==> src/rtl/regfile_pkg.sv <==
// Shared definitions for the register-file write arbiter.
// Widths, register count, FSM states and requester IDs.
package regfile_pkg;

    localparam int DEF_ADDR_W = 5;
    localparam int DEF_DATA_W = 32;
    localparam int NUM_REGS   = 32;
    localparam int CNT_W      = $clog2(NUM_REGS);

    typedef enum logic {
        ST_INIT = 1'b0,
        ST_RUN  = 1'b1
    } state_e;

    typedef enum logic {
        REQ_A = 1'b0,
        REQ_B = 1'b1
    } req_id_e;

endpackage

==> src/rtl/regfile_write_arbiter_rr_arbiter2.sv <==
// Two-way round-robin grant; the last winner loses the next tie.
// last_grant only moves when a grant is actually taken.
module rr_arbiter2
    import regfile_pkg::*;
(
    input  logic clock,
    input  logic reset,
    input  logic enable,
    input  logic req_a,
    input  logic req_b,
    input  logic accept,
    output logic gnt_a,
    output logic gnt_b
);

    req_id_e last_q;
    req_id_e last_d;

    // Grant: a lone requester wins, a tie goes to the one not granted last
    always_comb begin
        gnt_a = 1'b0;
        gnt_b = 1'b0;
        if (enable) begin
            unique case (1'b1)
                (req_a && !req_b): gnt_a = 1'b1;
                (!req_a && req_b): gnt_b = 1'b1;
                (req_a && req_b): begin
                    gnt_a = (last_q == REQ_B);
                    gnt_b = (last_q == REQ_A);
                end
                default: ;
            endcase
        end
    end

    // Record the winner whenever a handshake completes
    always_comb begin
        last_d = last_q;
        if (accept) begin
            last_d = gnt_b ? REQ_B : REQ_A;
        end
    end

    // Priority register; resets to B so A wins the first tie
    always_ff @(posedge clock or negedge reset) begin
        if (!reset) begin
            last_q <= REQ_B;
        end else begin
            last_q <= last_d;
        end
    end

endmodule

==> src/rtl/regfile_write_arbiter.sv <==
// Arbitrates ALU (A) and load (B) writeback onto the single RF write port.
// After reset it first fills register[i] = i for every entry.
module regfile_write_arbiter
    import regfile_pkg::*;
#(
    parameter int ADDR_W           = DEF_ADDR_W,
    parameter int DATA_W           = DEF_DATA_W,
    parameter int INIT_ON_RESET    = 1,
    parameter int ZERO_REG_PROTECT = 1
) (
    input  logic              clock,
    input  logic              reset,
    input  logic              req_a_valid,
    input  logic [ADDR_W-1:0] req_a_address,
    input  logic [DATA_W-1:0] req_a_data,
    output logic              req_a_ready,
    input  logic              req_b_valid,
    input  logic [ADDR_W-1:0] req_b_address,
    input  logic [DATA_W-1:0] req_b_data,
    output logic              req_b_ready,
    output logic [ADDR_W-1:0] rf_write_address,
    output logic [DATA_W-1:0] rf_write_data,
    output logic              rf_WriteEnable,
    output logic              init_done
);

    state_e            state_q;
    state_e            state_d;
    logic [CNT_W-1:0]  cnt_q;
    logic [CNT_W-1:0]  cnt_d;
    logic [ADDR_W-1:0] addr_q;
    logic [ADDR_W-1:0] addr_d;
    logic [DATA_W-1:0] data_q;
    logic [DATA_W-1:0] data_d;
    logic              we_q;
    logic              we_d;
    logic              init_done_q;
    logic              init_done_d;

    logic              gnt_a;
    logic              gnt_b;
    logic              accept;
    logic              last_cnt;
    logic [ADDR_W-1:0] sel_addr;
    logic [DATA_W-1:0] sel_data;

    rr_arbiter2 u_arb (
        .clock  (clock),
        .reset  (reset),
        .enable (init_done_q),
        .req_a  (req_a_valid),
        .req_b  (req_b_valid),
        .accept (accept),
        .gnt_a  (gnt_a),
        .gnt_b  (gnt_b)
    );

    assign req_a_ready = gnt_a;
    assign req_b_ready = gnt_b;
    assign accept      = gnt_a | gnt_b;
    assign last_cnt    = (cnt_q == CNT_W'(NUM_REGS - 1));
    assign sel_addr    = gnt_b ? req_b_address : req_a_address;
    assign sel_data    = gnt_b ? req_b_data : req_a_data;

    // State register; reset lands in init or skips straight to run
    always_ff @(posedge clock or negedge reset) begin
        if (!reset) begin
            state_q <= (INIT_ON_RESET != 0) ? ST_INIT : ST_RUN;
        end else begin
            state_q <= state_d;
        end
    end

    // Leave init once the last register has been issued
    always_comb begin
        state_d = state_q;
        unique case (state_q)
            ST_INIT: if (last_cnt) state_d = ST_RUN;
            ST_RUN:  state_d = ST_RUN;
        endcase
    end

    // Next values for the write port, init counter and done flag
    always_comb begin
        cnt_d       = cnt_q;
        addr_d      = addr_q;
        data_d      = data_q;
        we_d        = 1'b0;
        init_done_d = init_done_q;
        unique case (state_q)
            ST_INIT: begin
                addr_d = ADDR_W'(cnt_q);
                data_d = DATA_W'(cnt_q);
                we_d   = 1'b1;
                cnt_d  = cnt_q + CNT_W'(1);
            end
            ST_RUN: begin
                init_done_d = 1'b1;
                if (accept) begin
                    addr_d = sel_addr;
                    data_d = sel_data;
                    we_d   = !((ZERO_REG_PROTECT != 0) &&
                               (sel_addr == '0));
                end
            end
        endcase
    end

    // Output and counter registers
    always_ff @(posedge clock or negedge reset) begin
        if (!reset) begin
            cnt_q       <= '0;
            addr_q      <= '0;
            data_q      <= '0;
            we_q        <= 1'b0;
            init_done_q <= 1'b0;
        end else begin
            cnt_q       <= cnt_d;
            addr_q      <= addr_d;
            data_q      <= data_d;
            we_q        <= we_d;
            init_done_q <= init_done_d;
        end
    end

    assign rf_write_address = addr_q;
    assign rf_write_data    = data_q;
    assign rf_WriteEnable   = we_q;
    assign init_done        = init_done_q;

endmodule

==> config.mk <==
export PLATFORM = asap7
export DESIGN_NAME = regfile_write_arbiter
export DESIGN_NICKNAME = d
export VERILOG_FILES = /design/src/rtl/regfile_pkg.sv /design/src/rtl/regfile_write_arbiter_rr_arbiter2.sv /design/src/rtl/regfile_write_arbiter.sv
export SDC_FILE = /design/constraint.sdc
export NUM_CORES = 1
export LEC_CHECK = 0
export BUFFER_PORTS_ARGS = -buffer_cell BUFx2_ASAP7_75t_R
export CORE_UTILIZATION = 46
export CORNER = TC
export DETAILED_ROUTE_END_ITERATION = 6
export PLACE_DENSITY = 0.74
export RECOVER_POWER = 50
export SYNTH_ARGS = -nofsm -noshare
export SYNTH_HDL_FRONTEND = slang
export SYNTH_HIERARCHICAL = 1
export SYNTH_MINIMUM_KEEP_SIZE = 0
export SYNTH_SLANG_ARGS = --single-unit
==> constraint.sdc <==
# times in ps, capacitances in fF
create_clock -name clock -period 240 [get_ports clock]
set_clock_uncertainty 10 [all_clocks]
set_input_delay 48 -clock clock [delete_from_list [all_inputs] [get_ports clock]]
set_output_delay 48 -clock clock [all_outputs]
set_load 5 [all_outputs]
==> asap7_excerpts/config.mk <==
# Some lines of asap7/config.mk
# A value set with ?= is a default, which the design's own settings replace.
export DONT_USE_CELLS          = *x1p*_ASAP7* *xp*_ASAP7*
export DONT_USE_CELLS          += SDF* ICG*
export MIN_ROUTING_LAYER       ?= M2
export MIN_CLK_ROUTING_LAYER   ?= M4
export MAX_ROUTING_LAYER       ?= M7
==> asap7_excerpts/tech.lef <==
# Some lines of asap7/lef/asap7_tech_1x_201209.lef
LAYER M1
  TYPE ROUTING ;
  DIRECTION VERTICAL ;
  PITCH 0.036 ;
  WIDTH 0.018 ;
END M1
LAYER M2
  TYPE ROUTING ;
  DIRECTION HORIZONTAL ;
  WIDTH 0.018 ;
  PITCH 0.045 0.036 ;
END M2
LAYER M3
  TYPE ROUTING ;
  DIRECTION VERTICAL ;
  PITCH 0.036 ;
  WIDTH 0.018 ;
END M3
LAYER M4
  TYPE ROUTING ;
  DIRECTION HORIZONTAL ;
  PITCH 0.048 ;
  WIDTH 0.024 ;
END M4
LAYER M5
  TYPE ROUTING ;
  DIRECTION VERTICAL ;
  PITCH 0.048 ;
  WIDTH 0.024 ;
END M5
LAYER M6
  TYPE ROUTING ;
  DIRECTION HORIZONTAL ;
  PITCH 0.064 ;
  WIDTH 0.032 ;
END M6
LAYER M7
  TYPE ROUTING ;
  DIRECTION VERTICAL ;
  PITCH 0.064 ;
  WIDTH 0.032 ;
  TYPE ROUTING ;
  DIRECTION VERTICAL ;
END M7
# Some lines of asap7/lef/asap7sc7p5t_28_R_1x_220121a.lef
SITE asap7sc7p5t
  CLASS CORE ;
  SIZE 0.054 BY 0.270 ;
END asap7sc7p5t
==> asap7_excerpts/setRC.tcl <==
# Some lines of asap7/setRC.tcl
# kohm/um and fF/um, for estimates until the routed wires are extracted.
set_layer_rc -layer M2 -resistance 4.62311E-02 -capacitance 1.84542E-01
set_layer_rc -layer M3 -resistance 3.63251E-02 -capacitance 1.53955E-01
set_layer_rc -layer M4 -resistance 2.03083E-02 -capacitance 1.89434E-01
set_layer_rc -layer M5 -resistance 1.93005E-02 -capacitance 1.71593E-01
set_layer_rc -layer M6 -resistance 1.18619E-02 -capacitance 1.76146E-01
set_layer_rc -layer M7 -resistance 1.25311E-02 -capacitance 1.47030E-01
set_wire_rc -signal -resistance 3.23151E-02 -capacitance 1.73323E-01
set_wire_rc -clock -resistance 5.13971E-02 -capacitance 1.44549E-01
==> asap7_excerpts/cells.lib <==
/* An excerpt, not the whole library; the values are those that the flow read. Cells: for some kinds
   of gate, the type with the most instances after synthesis of run 1. Some cells of the worst setup
   path after layout of run 1 are included. Delay tables are given for some arcs of that path.
   Further tables are examples, with their first few index points only. Units and nominal
   conditions, the same in each file, are given once. Other cells, attributes and tables are
   omitted. */
/* asap7/lib/NLDM/asap7sc7p5t_INVBUF_RVT_TT_nldm_220122.lib.gz */
library (asap7sc7p5t_INVBUF_RVT_TT_nldm_211120) {
  delay_model : table_lookup;
  capacitive_load_unit (1,ff);
  leakage_power_unit : "1pW";
  time_unit : "1ps";
  voltage_unit : "1V";
  input_threshold_pct_fall : 50;
  input_threshold_pct_rise : 50;
  nom_temperature : 25;
  nom_voltage : 0.7;
  output_threshold_pct_fall : 50;
  output_threshold_pct_rise : 50;
  slew_lower_threshold_pct_fall : 10;
  slew_lower_threshold_pct_rise : 10;
  slew_upper_threshold_pct_fall : 90;
  slew_upper_threshold_pct_rise : 90;
  operating_conditions (PVT_0P7V_25C) {
    process : 1;
    temperature : 25;
    voltage : 0.7;
  }
  lu_table_template (delay_template_7x7_x1) {
    variable_1 : input_net_transition;
    variable_2 : total_output_net_capacitance;
  }
  cell (BUFx3_ASAP7_75t_R) {
    area : 0.08748;
    pin (Y) {
      direction : output;
      function : "A";
      timing () {
        related_pin : "A";
        timing_sense : positive_unate;
        timing_type : combinational;
        cell_fall (delay_template_7x7_x1) {
          index_1 ("5, 10, 20, 40, 80, 160, 320");
          index_2 ("1.44, 2.88, 5.76, 11.52, 23.04, 46.08, 92.16");
          values ( \
            "16.6395, 18.8667, 22.6254, 29.2754, 41.9648, 67.0208, 116.975", \
            "18.3329, 20.5664, 24.3236, 30.9962, 43.6936, 68.7655, 118.733", \
            "22.0225, 24.2364, 27.9728, 34.4761, 47.1618, 72.2073, 122.171", \
            "28.2286, 30.5576, 34.4179, 41.1153, 53.6814, 78.6843, 128.637", \
            "36.802, 39.3076, 43.3931, 50.3196, 63.009, 88.0221, 137.98", \
            "48.5232, 51.374, 55.7983, 62.9923, 75.8811, 100.929, 150.946", \
            "64.3952, 67.6884, 72.6856, 80.5673, 93.6845, 118.575, 168.232" \
          );
        }
      }
    }
    pin (A) {
      direction : input;
      capacitance : 0.62959;
    }
  }
  cell (INVx1_ASAP7_75t_R) {
    area : 0.04374;
    leakage_power () {
      value : 51.1588;
    }
    pin (Y) {
      direction : output;
      function : "!A";
    }
    pin (A) {
      direction : input;
      capacitance : 0.619928;
    }
  }
}
/* asap7/lib/NLDM/asap7sc7p5t_OA_RVT_TT_nldm_211120.lib.gz */
library (asap7sc7p5t_OA_RVT_TT_nldm_211120) {
  cell (OA211x2_ASAP7_75t_R) {
    area : 0.11664;
    leakage_power () {
      value : 158.446;
    }
    pin (Y) {
      direction : output;
      function : "(A1 * B * C) + (A2 * B * C)";
    }
    pin (A1) {
      direction : input;
      capacitance : 0.488092;
    }
    pin (A2) {
      direction : input;
      capacitance : 0.516908;
    }
    pin (B) {
      direction : input;
      capacitance : 0.393812;
    }
    pin (C) {
      direction : input;
      capacitance : 0.404454;
    }
  }
}
/* asap7/lib/NLDM/asap7sc7p5t_SEQ_RVT_TT_nldm_220123.lib */
library (asap7sc7p5t_SEQ_RVT_TT_nldm_220123) {
  lu_table_template (delay_template_7x7) {
    variable_1 : input_net_transition;
    variable_2 : total_output_net_capacitance;
  }
  power_lut_template (passive_power_template_7x1) {
    variable_1 : input_transition_time;
  }
  cell (DFFASRHQNx1_ASAP7_75t_R) {
    area : 0.37908;
    leakage_power () {
      value : 288.555;
    }
    pin (QN) {
      direction : output;
      function : "IQN";
      timing () {
        related_pin : "CLK";
        timing_sense : non_unate;
        timing_type : rising_edge;
        cell_fall (delay_template_7x7) {
          index_1 ("5, 10, 20, 40, 80, 160, 320");
          index_2 ("0.72, 1.44, 2.88, 5.76, 11.52, 23.04, 46.08");
          values ( \
            "52.3163, 58.133, 67.2161, 80.6453, 102.26, 141.037, 216.121", \
            "54.0278, 59.8579, 68.9454, 82.3745, 103.994, 142.767, 217.848", \
            "57.3852, 63.2169, 72.3062, 85.7377, 107.359, 146.133, 221.215", \
            "63.0432, 68.8819, 77.9739, 91.4094, 113.046, 151.79, 226.828", \
            "71.2421, 77.1001, 86.1947, 99.6339, 121.274, 160.028, 235.072", \
            "82.509, 88.3227, 97.4044, 110.844, 132.466, 171.227, 246.26", \
            "97.6352, 103.419, 112.47, 125.896, 147.549, 186.348, 261.403" \
          );
        }
      }
    }
    pin (CLK) {
      direction : input;
      capacitance : 0.462899;
      internal_power () {
        when : "(!D * !RESETN * !SETN * !QN)";
        rise_power (passive_power_template_7x1) {
          index_1 ("5, 10");
          values ( \
            "0.267014, 0.264108" \
          );
        }
      }
    }
    pin (D) {
      direction : input;
      capacitance : 0.561679;
    }
    pin (RESETN) {
      direction : input;
      capacitance : 0.73979;
    }
    pin (SETN) {
      direction : input;
      capacitance : 1.07945;
    }
    ff (IQN,IQNN) {
      clear : "!SETN";
      clocked_on : "CLK";
      next_state : "!D";
      preset : "!RESETN";
    }
  }
}
After elaboration in Yosys (flattened, before gate mapping)
Index checks and enable logic that the tools add are counted.
{"block": "word_totals", "ff_bits": 46, "output_inout_bits": 41, "elab_cells": 35}
{"block": "op_classes", "addsub": 1, "eq_ne": 2, "n_mux": 15, "bitwise": 3, "reduce_logical": 7}
{"operator": "32-bit 2-to-1 mux", "count": 2}
{"operator": "32-bit case mux with 2 select lines", "count": 1}
{"operator": "5-bit 2-to-1 mux", "count": 2}
{"operator": "5-bit case mux with 2 select lines", "count": 1}
{"operator": "1-bit case mux with 2 select lines", "count": 4}
{"operator": "5-bit by 1-bit adder with 5-bit output (second input constant)", "count": 1}
{"operator": "5-bit == test (second input constant)", "count": 1}
{"operator": "5-bit logical NOT", "count": 1}
{"operator": "1-bit 2-to-1 mux", "count": 5}
{"operator": "1-bit logical AND", "count": 3}
{"operator": "1-bit logical NOT", "count": 3}
{"operator": "2-bit by 1-bit inequality test with 1-bit output (second input constant)", "count": 1}
{"operator": "1-bit inverter", "count": 2}
{"operator": "1-bit bitwise OR", "count": 1}

Longest topological paths before layout
Gate-level depths: netlist of run 1.
{"block": "logic_depth", "word_depth": 9, "depth_mapped": 9}

By module
Netlist of run 1, hierarchy kept.
{"module": "regfile_write_arbiter", "n_inst": 1, "cells_each": 286, "area_per_inst_um2": 39.585}
{"module": "rr_arbiter2", "n_inst": 1, "cells_each": 9, "area_per_inst_um2": 1.094}

Least setup slack after synthesis of run 1
Ideal clock, no wire load.
{"block": "synth_timing", "kind": "register to register", "start": "register init_done_q (netlist: init_done)", "end": "register data_q[16] (netlist: rf_write_data[16])", "arrival_time_ps": 288.7, "path_slack_ps": -67.2, "stages_incl_launch_ff": 8, "n_path_buf": 2, "path_cell_list": "DFFASRHQNx1 INVx1 AND3x1 BUFx12f BUFx4f NOR2x1 OR3x1 OA211x2"}
{"block": "synth_via", "elab_cells_between_ends": 7}
{"item": "from (decl)", "line": "regfile_write_arbiter.sv:37", "rtl": "logic init_done_q;"}
{"item": "from (signal assigned)", "line": "regfile_write_arbiter.sv:122", "rtl": "init_done_q <= init_done_d;"}
{"item": "1-bit 2-to-1 mux", "line": "regfile_write_arbiter_rr_arbiter2.sv:23", "rtl": "if (enable) begin"}
{"item": "via req_a_ready", "line": "regfile_write_arbiter.sv:16", "rtl": "output logic req_a_ready,"}
{"item": "1-bit bitwise OR", "line": "regfile_write_arbiter.sv:60", "rtl": "assign accept = gnt_a | gnt_b;"}
{"item": "2-bit by 1-bit inequality test with 1-bit output (no source line)"}
{"item": "to (signal assigned)", "line": "regfile_write_arbiter.sv:120", "rtl": "data_q <= data_d;"}
{"item": "to (decl)", "line": "regfile_write_arbiter.sv:33", "rtl": "logic [DATA_W-1:0] data_q;"}
The timed path passes the listed nets, and every way through them passes these cells. The select of a mux whose other input is x is not followed.
A chain may end at the register's enable or synchronous reset.

Worst setup path in the final report of run 1
{"block": "layout_timing", "start": "register u_arb.last_q", "end": "output req_b_ready"}
{"block": "layout_via", "elab_chain_len": 3}
{"item": "from (decl)", "line": "regfile_write_arbiter_rr_arbiter2.sv:16", "rtl": "req_id_e last_q;"}
{"item": "from (signal assigned)", "line": "regfile_write_arbiter_rr_arbiter2.sv:49", "rtl": "last_q <= last_d;"}
{"item": "1-bit inverter", "line": "regfile_write_arbiter_rr_arbiter2.sv:29", "rtl": "gnt_b = (last_q == REQ_A);"}
{"item": "1-bit case mux with 2 select lines", "line": "regfile_write_arbiter_rr_arbiter2.sv:24", "rtl": "unique case (1'b1)"}
{"item": "1-bit 2-to-1 mux", "line": "regfile_write_arbiter_rr_arbiter2.sv:23"}
{"item": "to (decl)", "line": "regfile_write_arbiter.sv:20", "rtl": "output logic req_b_ready,"}
No other way between the ends.

The excerpt's cells in the synthesized netlist of run 1
{"lib_cell": "INVx1", "count": 51, "total_area_um2": 2.231}
{"lib_cell": "DFFASRHQNx1", "count": 46, "total_area_um2": 17.438}
{"lib_cell": "OA211x2", "count": 31, "total_area_um2": 3.616}
{"lib_cell": "BUFx3", "count": 3, "total_area_um2": 0.262}
{"lib_cell": "types not in the excerpt (27)", "count": 164, "total_area_um2": 17.132}
{"lib_cell": "all cells", "count": 295, "total_area_um2": 40.678}

Cell delays on the worst setup path of the routed design of run 1
With extracted wires. A load is pins plus wire; the timer also models wire resistance, so a delay can differ from the table's value at that load.
{"block": "layout_path_start", "kind": "register to output", "launch_clock_arrival_ps": 54.1}
{"lib_cell": "DFFASRHQNx1", "pins": "CLK to QN", "edges": "rise to fall", "wire_delay_in_ps": 0.0, "in_slew_ps": 37.6, "fanout": 2, "output_load_fF": 1.45, "cell_delay_ps": 68.2}
{"lib_cell": "BUFx3", "pins": "A to Y", "edges": "fall to fall", "wire_delay_in_ps": 0.1, "in_slew_ps": 27.7, "fanout": 2, "output_load_fF": 1.25, "cell_delay_ps": 24.1}
{"lib_cell": "OA211x2", "pins": "A1 to Y", "edges": "fall to fall", "wire_delay_in_ps": 0.1, "in_slew_ps": 8.1, "fanout": 2, "output_load_fF": 2.82, "cell_delay_ps": 36.1}
{"lib_cell": "BUFx6f", "pins": "A to Y", "edges": "fall to fall", "wire_delay_in_ps": 0.4, "in_slew_ps": 20.4, "fanout": 2, "output_load_fF": 2.43, "cell_delay_ps": 21.0}
{"lib_cell": "BUFx6f", "pins": "A to Y", "edges": "fall to fall", "wire_delay_in_ps": 0.4, "in_slew_ps": 7.7, "fanout": 1, "output_load_fF": 5.13, "cell_delay_ps": 18.3}
{"block": "layout_capture", "arrival_time_ps": 223.3, "required_ps": 182.0, "path_slack_ps": -41.3}

==> key figures, run 1 <==
Worst setup path
  • Reg2Reg Setup Slack: -40 ps
  • Worst path required time: roughly 180 ps
  • Reg2reg start: u_arb/last_q$_DFFE_PN1P_
  • Crit. Startpoint: u_arb/last_q$_DFFE_PN1P_
  • CP Max Fanout: 2
  • Kind of end point of the critical path: output port
  • R2r worst-path depth: 8
  • Critical path startpoint category: flip-flop
  • Crit Path Class: reg2out
  • End point of the critical path: req_b_ready
  • FF-to-FF End: rf_write_address[3]$_DFFE_PN0P_
  • CP arrival: 223 ps

Timing
  • Fmax: 3555 MHz
  • Hold Worst Slack: 4.850 ps
  • Fin. Hold Viols: 0
  • Tightest Pin Transition: 116.7 ps
  • Min cycle time layout: 281.3 ps
  • Period Utilization, post-route: 1.172
  • RSZ-0062 raised after global routing: true
  • Setup ws final: -41.33 ps
  • Max-slew headroom: 0.6352
  • Final Max Slew Viols: 0
  • Final setup viols: 42

Detailed routing
  • Vias per Instance: 6.058
  • Routed wire length: 1015 um
  • Antenna-violating nets left: 0
  • Initial detailed-routing violation count: 87
  • DRC Markers: 0
  • Pre-antenna DRT Iters: 4
  • Routed len/inst: ~1.8 um
  • Total number of vias: between 3000 and 4000

Clock tree
  • Clock Path Buffers: 2
  • CTS tree: done
  • Root Driver: BUFx2
  • Worst-Skew Late Latency: 55 ps
  • Htree depth: 2
  • Cts bufs inserted: 5
  • Clk slew on worst S/H paths: around 44 ps
  • CTS sink count: between 40 and 50

Placement
  • IO buf count: ~120
  • DP HPWL: 716.7 um
  • Gpl congestion: 0.5270

Pwr
  • LEAKAGE: 49.06 nW
  • PwrDens: 11730 mW/mm2
  • Peak supply drop: 0.003774 V

Die
  • CORE AREA: 85.76 um2
  • Row Count: 34
  • Chip width: 11.40 um
  • Io pins: 119
  • DIE HEIGHT: about 11 um
  • DIE AREA: 130.0 um2
  • Initial Util: 0.4743

Cells and area
  • Ant diodes: 0
  • Most frequent cells in the layout: 119 x BUFx2, 49 x INVx1, 46 x DFFASRHQNx1, 46 x TIEHIx1, 31 x OA211x2
  • Syn-to-layout area delta: 49.61%
  • Nets: 577
  • Proportion of layout cells with a drive suffix above 1: 0.5520
  • End-of-flow core utilization: 0.7096
  • Fillers: around 440
  • Commonest non-fill, non-tap cell in the layout: BUFx2

Synthesis
  • Yosys warnings: 33
  • Syn Inst Count: between 200 and 300
  • Seq/Total Area, Yosys: 0.4287
  • Cell taking the most area after synthesis: DFFASRHQNx1
  • Synthesized flop and latch total: 46
  • Synth top area cells: DFFASRHQNx1 43%, OA211x2 8.9%, NOR2x1 6.2%
  • Unique masters post-synth: 31
  • Synthesized area: 40.68 um2
  • Mean Syn Cell Area: between 0.1 and 0.15 um2
  • Synth top area share: 0.4287

Global route
  • Grt ovf: 0
  • Vias in the first global route: around 3300
  • First-pass GRT wire length: around 1600 um
  • Largest net degree at the start of global routing: 29
  • Total GRT Usage: 0.09181

Run status
  • Violated checks: negative setup slack
  • Status: finished, violations left

Job
  • Max-cap violations: 0

Worst hold path
  • Hold crit path type: in2reg
routing by layer:
layer | vias to the layer above | GRT usage | wire length [um] | share of wire
M3 | 301 | 0.1711 | 475 | 0.47
M2 | 1763 | 0.2191 | 352 | 0.35
M1 | 1311 | - | - | -
M4 | 66 | 0.02795 | 133 | 0.13
M7 | - | 0 | 0 | 0
M5 | 0 | 0.03420 | 55 | 0.054
M6 | 0 | 0 | 0 | 0
cells in the mapped netlist:
library cell  number
XNOR2x1            1
NOR2x1            29
INVx2              1
TIEHIx1            2
BUFx4f             1
OA21x2             6
NAND2x1           14
AOI22x1            3
OAI21x1            5
XNOR2x2            2
BUFx3              3
BUFx2              7
OR2x2              2
INVx3              1
AO221x1            5
AOI211x1           1
BUFx6f             6
AO21x1             6
AND2x2            19
BUFx12f            4
OR5x1              1
AND2x4            11
OA211x2           31
INVx1             51
AOI21x1            1
NOR2x2             1
XOR2x2             2
OR3x1             29
AND3x1             3
AO21x2             1
DFFASRHQNx1       46
worst min-delay path by stage:
stage,start,endpoint,slack [ps],cells after the start
after floorplan,reset,u_arb/last_q$_DFFE_PN1P_,11,0
after detailed placement,rf_write_data[0]$_DFFE_PN0P_,rf_write_data[0]$_DFFE_PN0P_,47,1
after global placement,rf_write_data[0]$_DFFE_PN0P_,rf_write_data[0]$_DFFE_PN0P_,48,1
final,req_b_data[30],rf_write_data[30]$_DFFE_PN0P_,5,2
after global routing,req_b_data[30],rf_write_data[30]$_DFFE_PN0P_,0.1,2
after CTS,req_b_data[24],rf_write_data[24]$_DFFE_PN0P_,3,2
worst max-delay path, cell delays in order (launching register included):
cell and delay, ps:
DFFASRHQNx1 68, BUFx3 24, OA211x2 36, BUFx6f 21
BUFx6f 18
flip-flops by register name, summed over array words and instances (netlist names):
| register | cells |
|---|---|
| cnt_q | 5 |
| rf_write_data | 32 |
| init_done | 1 |
| rf_write_address | 5 |
| u_arb/last_q | 1 |
| state_q | 1 |
| rf_WriteEnable | 1 |
final cells by class:
cell class / count / area (um2) / area share
tap: 68 / 1.983 / 0.03258
inverter: 53 / 2.449 / 0.04025
timing repair buffer: 172 / 17.06 / 0.2803
clock buffer: 7 / 0.5103 / 0.008385
sequential: 46 / 17.44 / 0.2865
clock inverter: 1 / 0.07290 / 0.001198
multi-input combinational: 175 / 19.33 / 0.3177
tie: 46 / 2.012 / 0.03306
report_power, final:
part	total (W)	leakage [nW]	switching (W)	internal, W
registers	0.000254	8.23	0.0000252	0.000228
logic	0.000358	40.3	0.000172	0.000186
clock network	0.000103	0.554	0.0000715	0.0000312
total	0.000714	49.1	0.000269	0.000445
logic make-up (layout without fill, tap and decap cells):
kind of cell           count (synthesis)  in the layout  synth area share
AND/OR/NAND/NOR                      109            111            0.2523
buffers and inverters                 74            233            0.1272
AO/OA/AOI/OAI                         59             59            0.1695
flip-flops                            46             46            0.4287
XOR/XNOR                               5              5           0.02007
other                                  2             46          0.002151
through the flow:
| step | TNS (ps) | std cells | setup slack (ps) | power, W | cell area [um2] |
|---|---|---|---|---|---|
| floorplan | -1679 | 339 | -52.35 | 0.0004721 | 42.97 |
| global placement | -1042 | 524 | -30.36 | 0.0005420 | 52.63 |
| detailed placement | -1170 | 524 | -36.42 | 0.0005446 | 52.63 |
| CTS | -1245 | 557 | -42.05 | 0.0006876 | 58.35 |
| global route | -1608 | 568 | -50.08 | 0.0007366 | 60.86 |
| finish | -1368 | 568 | -41.33 | 0.0007139 | 60.86 |
what timing repair did:
item	in CTS	in global routing
gates cloned	8	3
pin swaps	15	25
hold buffers	1	4
endpoints found under the hold margin	22	4
setup endpoints to repair	41	44
gates resized for setup	53	37
setup buffers	16	6
Power figures use the tool's default switching activity.
==> run 2: changes to the inputs <==
--- a/config.mk
+++ b/config.mk
@@ -6,13 +6,11 @@
 export NUM_CORES = 1
 export LEC_CHECK = 0
 export BUFFER_PORTS_ARGS = -buffer_cell BUFx2_ASAP7_75t_R
-export CORE_UTILIZATION = 46
+export CORE_UTILIZATION = 45
 export CORNER = TC
 export DETAILED_ROUTE_END_ITERATION = 6
 export PLACE_DENSITY = 0.74
 export RECOVER_POWER = 50
 export SYNTH_ARGS = -nofsm -noshare
 export SYNTH_HDL_FRONTEND = slang
-export SYNTH_HIERARCHICAL = 1
-export SYNTH_MINIMUM_KEEP_SIZE = 0
 export SYNTH_SLANG_ARGS = --single-unit
==> run 2 against run 1 <==
Against the previous run: the flow still finishes with violations (negative setup slack); power down 20%; combinational power down 35%; critical path depth up 1; final cell count down 11%; synthesized cell count down 15%; non-clock buffer count down 19; register-to-register slack better by 8 ps; critical path type unchanged.
==> key figures, run 2 <==
Run status
  • Status: finished, violations left
  • Violated checks: negative setup slack

Detailed routing
  • Pre-antenna DRT Iters: 2
  • Initial detailed-routing violation count: 72
  • DR WL M3: roughly 410 um
  • Routed wire length: 897 um
  • M2 WL: 324 um
  • Routed len/inst: 1.776 um
  • DRC Markers: 0
  • Vias per Instance: 6.170
  • Total number of vias: 3116
  • DR WL M4: between 90 and 100 um
  • Max layer used: M5
  • Antenna-violating nets left: 0

Cells and area
  • Footprint of the multi-input gates: 16.53 um2
  • Commonest non-fill, non-tap cell in the layout: BUFx2
  • Proportion of layout cells with a drive suffix above 1: 0.5261
  • Most frequent cells in the layout: 123 x BUFx2, 46 x INVx1, 46 x DFFASRHQNx1, 46 x TIEHIx1, 35 x AO21x1
  • Storage cell area: 17.44 um2
  • End-of-flow core utilization: 0.7059
  • Nets: 519
  • Post-route design area: 54.34 um2
  • Max FFs per register: 32
  • Fillers: ~430
  • Fin cells: 505
  • Syn-to-layout area delta: 49.74%
  • Ant diodes: 0

Worst setup path
  • Slowest-stage cell, CP: DFFASRHQNx1
  • CP peak stage delay: 71 ps
  • Critical path startpoint category: flip-flop
  • Worst path required time: 182 ps
  • CP Max Fanout: 3
  • CP arrival: approximately 230 ps
  • Crit Path Class: reg2out
  • Kind of end point of the critical path: output port
  • Critical-path cell list: INVx2, AO211x2, INVx2, BUFx6f, BUFx6f

Clock tree
  • Worst-Skew Late Latency: 55 ps
  • Clock Path Buffers: 2
  • CTS sink count: 46
  • Htree depth: 2
  • Root Driver: BUFx2
  • Cts bufs inserted: 5
  • Clk slew on worst S/H paths: approximately 40 ps
  • CTS tree: done

Global route
  • Grt ovf: 0
  • Vias in the first global route: 3048
  • Largest net degree at the start of global routing: 21
  • First-pass GRT wire length: 1405 um
  • Total GRT Usage: 0.08944

Placement
  • DP HPWL: 675.7 um
  • Dpl ws: -11.25 ps
  • Placed cells: 486
  • IO buf count: 118
  • Gpl congestion: 0.5228
  • Placed inst area: 50.16 um2

Die
  • CORE AREA: ~77 um2
  • Row Count: 32
  • Chip width: approximately 11 um
  • DIE HEIGHT: between 10 and 15 um
  • Io pins: about 120
  • Initial Util: 0.4714
  • DIE AREA: 120.6 um2

Pwr
  • Peak supply drop: slightly above 0.004 V
  • PwrDens: 10460 mW/mm2
  • Internal: 0.0003712 W
  • Gate power share: 0.407
  • Final Power: 0.0005686 W
  • P_sw: 0.0001974 W
  • Clk pwr share: 0.220
  • Switch share: 0.3471
  • Seq pwr share: 0.373
  • LEAKAGE: 41.96 nW

Synthesis
  • Synth Flop Type: DFFASRHQNx1
  • Synth top area cells: DFFASRHQNx1 48%, AND2x2 8.7%, AO21x1 8.4%
  • Synthesized flop and latch total: 46
  • Cell taking the most area after synthesis: DFFASRHQNx1
  • Unique masters post-synth: 30
  • Synthesized area: 36.29 um2
  • Synth top area share: 0.4805
  • Seq/Total Area, Yosys: 0.4805
  • Mean Syn Cell Area: 0.1440 um2
  • Asr flop ratio synth: 1.000
  • Top cells by count, synth: 46 x DFFASRHQNx1, 46 x INVx1, 36 x AND2x2
  • Yosys warnings: 1
  • Syn Inst Count: 252

Timing
  • Fmax: 3511 MHz
  • Min cycle time layout: 284.8 ps
  • Final Max Slew Viols: 0
  • Fin. Hold Viols: 0
  • Period Utilization, post-route: 1.187
  • Final setup viols: 41
  • Max-slew headroom: 0.7028
  • Tightest Pin Transition: 95.10 ps
  • RSZ-0062 raised after global routing: true
  • Setup ws final: -44.85 ps

Worst hold path
  • Hold crit path type: in2async

Job
  • Max-cap violations: 0
==> run 2: cell types whose count changed after synthesis, sizes merged, moves of 5 or more <==
cell | previous run | this run
AO22 | 0 | 27
AO21 | 7 | 35
NOR2 | 30 | 1
NAND2 | 14 | 6
BUF | 21 | 16
AND2 | 30 | 36
OA211 | 31 | 4
OR3 | 29 | 3
==> run 2: cell families after synthesis <==
logic type,synth area share
buffers and inverters,0.09723
DFF,0.4805
other,0.001205
AOI/OAI and AO/OA,0.2764
and+or+nand+nor,0.1270
xor gates and xnor gates,0.01768
==> run 2: power by group through the flow <==
stage | sequential, W | combinational (W) | clock (W)
3_5_place_dp | 0.000219 | 0.000205 | 0
5_1_grt | 0.000213 | 0.000240 | 0.000132
2_1_floorplan | 0.000218 | 0.000139 | 0
6_report | 0.000212 | 0.000231 | 0.000125
4_1_cts | 0.000212 | 0.000226 | 0.000127
3_3_place_gp | 0.000218 | 0.000204 | 0
==> run 2: final cells by class <==
cell class | instances | area share
tap | 64 | 0.03434
tie | 46 | 0.03703
timing repair buffer | 153 | 0.2490
sequential | 46 | 0.3209
inverter | 49 | 0.04025
multi-input combinational | 140 | 0.3043
clock buffer | 7 | 0.01422
==> run 2: critical path: cells and delay by family (launching register included) <==
| family | cells | cell delay, ps |
|---|---|---|
| DFF | 1 | 71 |
| buffers and inverters | 4 | 67 |
| AOI/OAI and AO/OA | 1 | 31 |
==> run 2: path summary, 6_finish.rpt <==
kind                                                      start                              end  slack [ps]  cells past startpoint
worst max-delay path                   u_arb.last_q$_DFFE_PN1P_                      req_b_ready         -45                      5
worst min-delay path                                      reset    rf_write_data[22]$_DFFE_PN0P_         0.9                      2
worst max register to register         u_arb.last_q$_DFFE_PN1P_         rf_WriteEnable$_DFF_PN0_         -32                      8
worst min register to register  rf_write_address[0]$_DFFE_PN0P_  rf_write_address[0]$_DFFE_PN0P_          45                      1
max in group asynchronous                                 reset     rf_write_data[4]$_DFFE_PN0P_         127                      3
min in group clock                                req_b_data[0]     rf_write_data[0]$_DFFE_PN0P_           4                      3
==> run 2: per-layer routing <==
metal / track usage / up-vias
M4: 0.03271 / 69
M5: 0.03772 / 0
M2: 0.2004 / 1643
M6: 0 / 0
M1: - / 1171
M3: 0.1702 / 233
M7: 0 / -
==> run 2: through the flow <==
step | TNS, ps | hold WS [ps]
floorplan | -11.82 | 11.33
global placement | -32.42 | 47.43
detailed placement | -52.12 | 48.09
CTS | -623.1 | 1.081
global route | -912.0 | 0.7978
finish | -698.7 | 0.8698
==> run 2: what timing repair did <==
action,in CTS,in global routing
gates resized for setup,37,12
hold buffers,1,0
endpoints found under the hold margin,17,0
pin swaps,19,15
gates cloned,2,1
setup buffers,8,1
endpoints found under the setup margin,36,41
==> run 3: changes to the inputs <==
==> constraint.sdc (replaced) <==
# times in ps, capacitances in fF
create_clock -name clock -period 240 [get_ports clock]
set_clock_uncertainty 10 [all_clocks]
set_input_delay 12 -clock clock [delete_from_list [all_inputs] [get_ports clock]]
set_output_delay 12 -clock clock [all_outputs]
set_load 5 [all_outputs]
==> run 3 against run 2 <==
Against the previous run: the flow still finishes with violations (negative setup slack); sequential share of layout area fell by 3.3 points; combinational power rose by 9.5%; highest routed layer unchanged; worst hold slack improved by 0.19 ps; count of clock-buffer cells in the layout rose by 1; largest cell class is now buffers; global-route usage rose by 1.9 points; register-to-register slack improved by 11 ps; routed wire length is 22% higher; design area is 11% higher; setup slack gained 24 ps.
==> key figures, run 3 (synthesis results as in run 2) <==
Clock tree
  • Clk slew on worst S/H paths: 41 ps
  • Root Driver: BUFx2
  • Worst-Skew Late Latency: approximately 55 ps
  • Htree depth: 2
  • Cts bufs inserted: 5
  • Clock Path Buffers: 2
  • CTS sink count: 46
  • CTS tree: done

Pwr
  • Gate power share: 0.427
  • Seq pwr share: 0.358
  • Internal: 0.0003860 W
  • Switch share: 0.3490
  • Clk pwr share: 0.215
  • Peak supply drop: 0.003616 V
  • LEAKAGE: 46.12 nW
  • P_sw: about 0.00021 W
  • Final Power: 0.0005930 W
  • PwrDens: just under 10000 mW/mm2

Worst hold path
  • Worst Hold Endpoint: rf_write_data[1]$_DFFE_PN0P_
  • Hold path depth: 5
  • Hold crit path type: in2reg
  • Hold wc startpoint: req_b_data[1]

Detailed routing
  • Routed len/inst: ~1.8 um
  • Pre-antenna DRT Iters: 3
  • Initial detailed-routing violation count: between 80 and 90
  • Routed wire length: 1095 um
  • Antenna-violating nets left: 0
  • Total number of vias: 3725
  • Vias per Instance: 6.087
  • DRC Markers: 0

Worst setup path
  • Critical-path cell list: INVx2, AO211x2, INVx3, BUFx6f, BUFx12f, AND2x2, AO21x1, AO22x1
  • Reg2reg start: u_arb.last_q$_DFFE_PN1P_
  • Slowest-stage cell, CP: DFFASRHQNx1
  • CP arrival: 303 ps
  • FF-to-FF End: rf_write_data[5]$_DFFE_PN0P_
  • Worst path required time: 282 ps
  • CP peak stage delay: between 70 and 80 ps
  • Kind of end point of the critical path: flip-flop
  • R2r worst-path depth: 8
  • Critical path startpoint category: flip-flop
  • CP Max Fanout: 10
  • Crit Path Class: reg2reg
  • Reg2Reg Setup Slack: -21 ps

Global route
  • Vias in the first global route: around 3500
  • First-pass GRT wire length: 1691 um
  • Total GRT Usage: 0.1086
  • Grt ovf: 0
  • Largest net degree at the start of global routing: 25

Die
  • DIE HEIGHT: about 11 um
  • Io pins: 119
  • DIE AREA: 120.6 um2
  • CORE AREA: around 77 um2
  • Chip width: about 11 um
  • Row Count: 32
  • Initial Util: 0.4714

Run status
  • Violated checks: negative setup slack
  • Status: finished, violations left

Placement
  • Gpl congestion: 0.5226
  • IO buf count: around 120
  • DP HPWL: 685.5 um
  • Dpl ws: -12.38 ps

Cells and area
  • End-of-flow core utilization: 0.7864
  • Commonest non-fill, non-tap cell in the layout: BUFx2
  • Syn-to-layout area delta: 66.81%
  • Ant diodes: 0
  • Fillers: 376
  • Most frequent cells in the layout: 232 x BUFx2, 46 x INVx1, 46 x DFFASRHQNx1, 46 x TIEHIx1, 35 x AO21x1
  • Max FFs per register: 32
  • Proportion of layout cells with a drive suffix above 1: 0.6168
  • Nets: 625

Timing
  • Fmax: between 3000 and 4000 MHz
  • Final Max Slew Viols: 0
  • RSZ-0062 raised after global routing: true
  • Period Utilization, post-route: 1.087
  • Min cycle time layout: 261.0 ps
  • Setup ws final: -20.98 ps
  • Fin. Hold Viols: 0
  • Max-slew headroom: 0.6651
  • Final setup viols: 34
  • Tightest Pin Transition: 107.2 ps

Job
  • Max-cap violations: 0
[run 3: layout make-up]
class	instances	area [um2]	share of cell area
flip-flops and latches	46	17.44	0.2881
tie cells	46	2.012	0.03324
well taps	64	1.866	0.03083
clock buffers	8	0.8165	0.01349
repair buffers	259	20.48	0.3384
multi-input cells	140	15.70	0.2594
inverters	49	2.216	0.03661
[run 3: power groups by stage]
stage | Sequential [W] | Combinational, W | Clock, W
final | 0.000212 | 0.000253 | 0.000127
after global routing | 0.000213 | 0.000263 | 0.000133
after CTS | 0.000212 | 0.000245 | 0.000128
after detailed placement | 0.000219 | 0.000205 | 0
after global placement | 0.000218 | 0.000204 | 0
after floorplan | 0.000218 | 0.000139 | 0
[run 3: metrics by stage]
step,instances,hold slack (ps),instance area (um2),TNS (ps)
after floorplan,297,-24.67,38.80,-11.82
after global placement,485,21.33,50.13,-36.15
after detailed placement,485,21.19,50.13,-56.76
after CTS,602,-5.547,59.60,-400.1
after global routing,612,0.1626,60.54,-671.8
final,612,1.064,60.54,-493.9
[run 3: timing repair]
item                                    in CTS  in global routing
pin swaps                                    1                  3
hold endpoints to repair                    61                  7
hold buffers                               101                  7
gates cloned                                 4                  1
endpoints found under the setup margin      36                 40
setup buffers                                4                  3
resized for setup                           15                  4
[run 3: critical path: cells and delay by family, from the launching register on]
kind	cells	cell delay, ps
buf+inv	4	70
compound gates	3	81
flops	1	73
simple gates	1	20
[run 3: how the worst max path moves through the flow]
stage                                         from                       endpoint  slack [ps]  depth (start not counted)
final                     u_arb.last_q$_DFFE_PN1P_   rf_write_data[5]$_DFFE_PN0P_         -21                          8
after global routing      u_arb.last_q$_DFFE_PN1P_   rf_write_data[7]$_DFFE_PN0P_         -27                          8
after CTS                 u_arb.last_q$_DFFE_PN1P_  rf_write_data[24]$_DFFE_PN0P_         -18                          8
after detailed placement  u_arb.last_q$_DFFE_PN1P_   rf_write_data[4]$_DFFE_PN0P_         -12                          7
after global placement    u_arb.last_q$_DFFE_PN1P_   rf_write_data[4]$_DFFE_PN0P_          -8                          7
after floorplan           u_arb.last_q$_DFFE_PN1P_       rf_WriteEnable$_DFF_PN0_          -2                          7
[run 3: routing by layer]
metal | vias up | GRT usage | wire length (um)
M1 | 1384 | - | -
M2 | 1969 | 0.2328 | 361
M3 | 304 | 0.2250 | 540
M4 | 68 | 0.03006 | 122
M5 | 0 | 0.04287 | 71
M6 | 0 | 0 | 0
M7 | - | 0 | 0
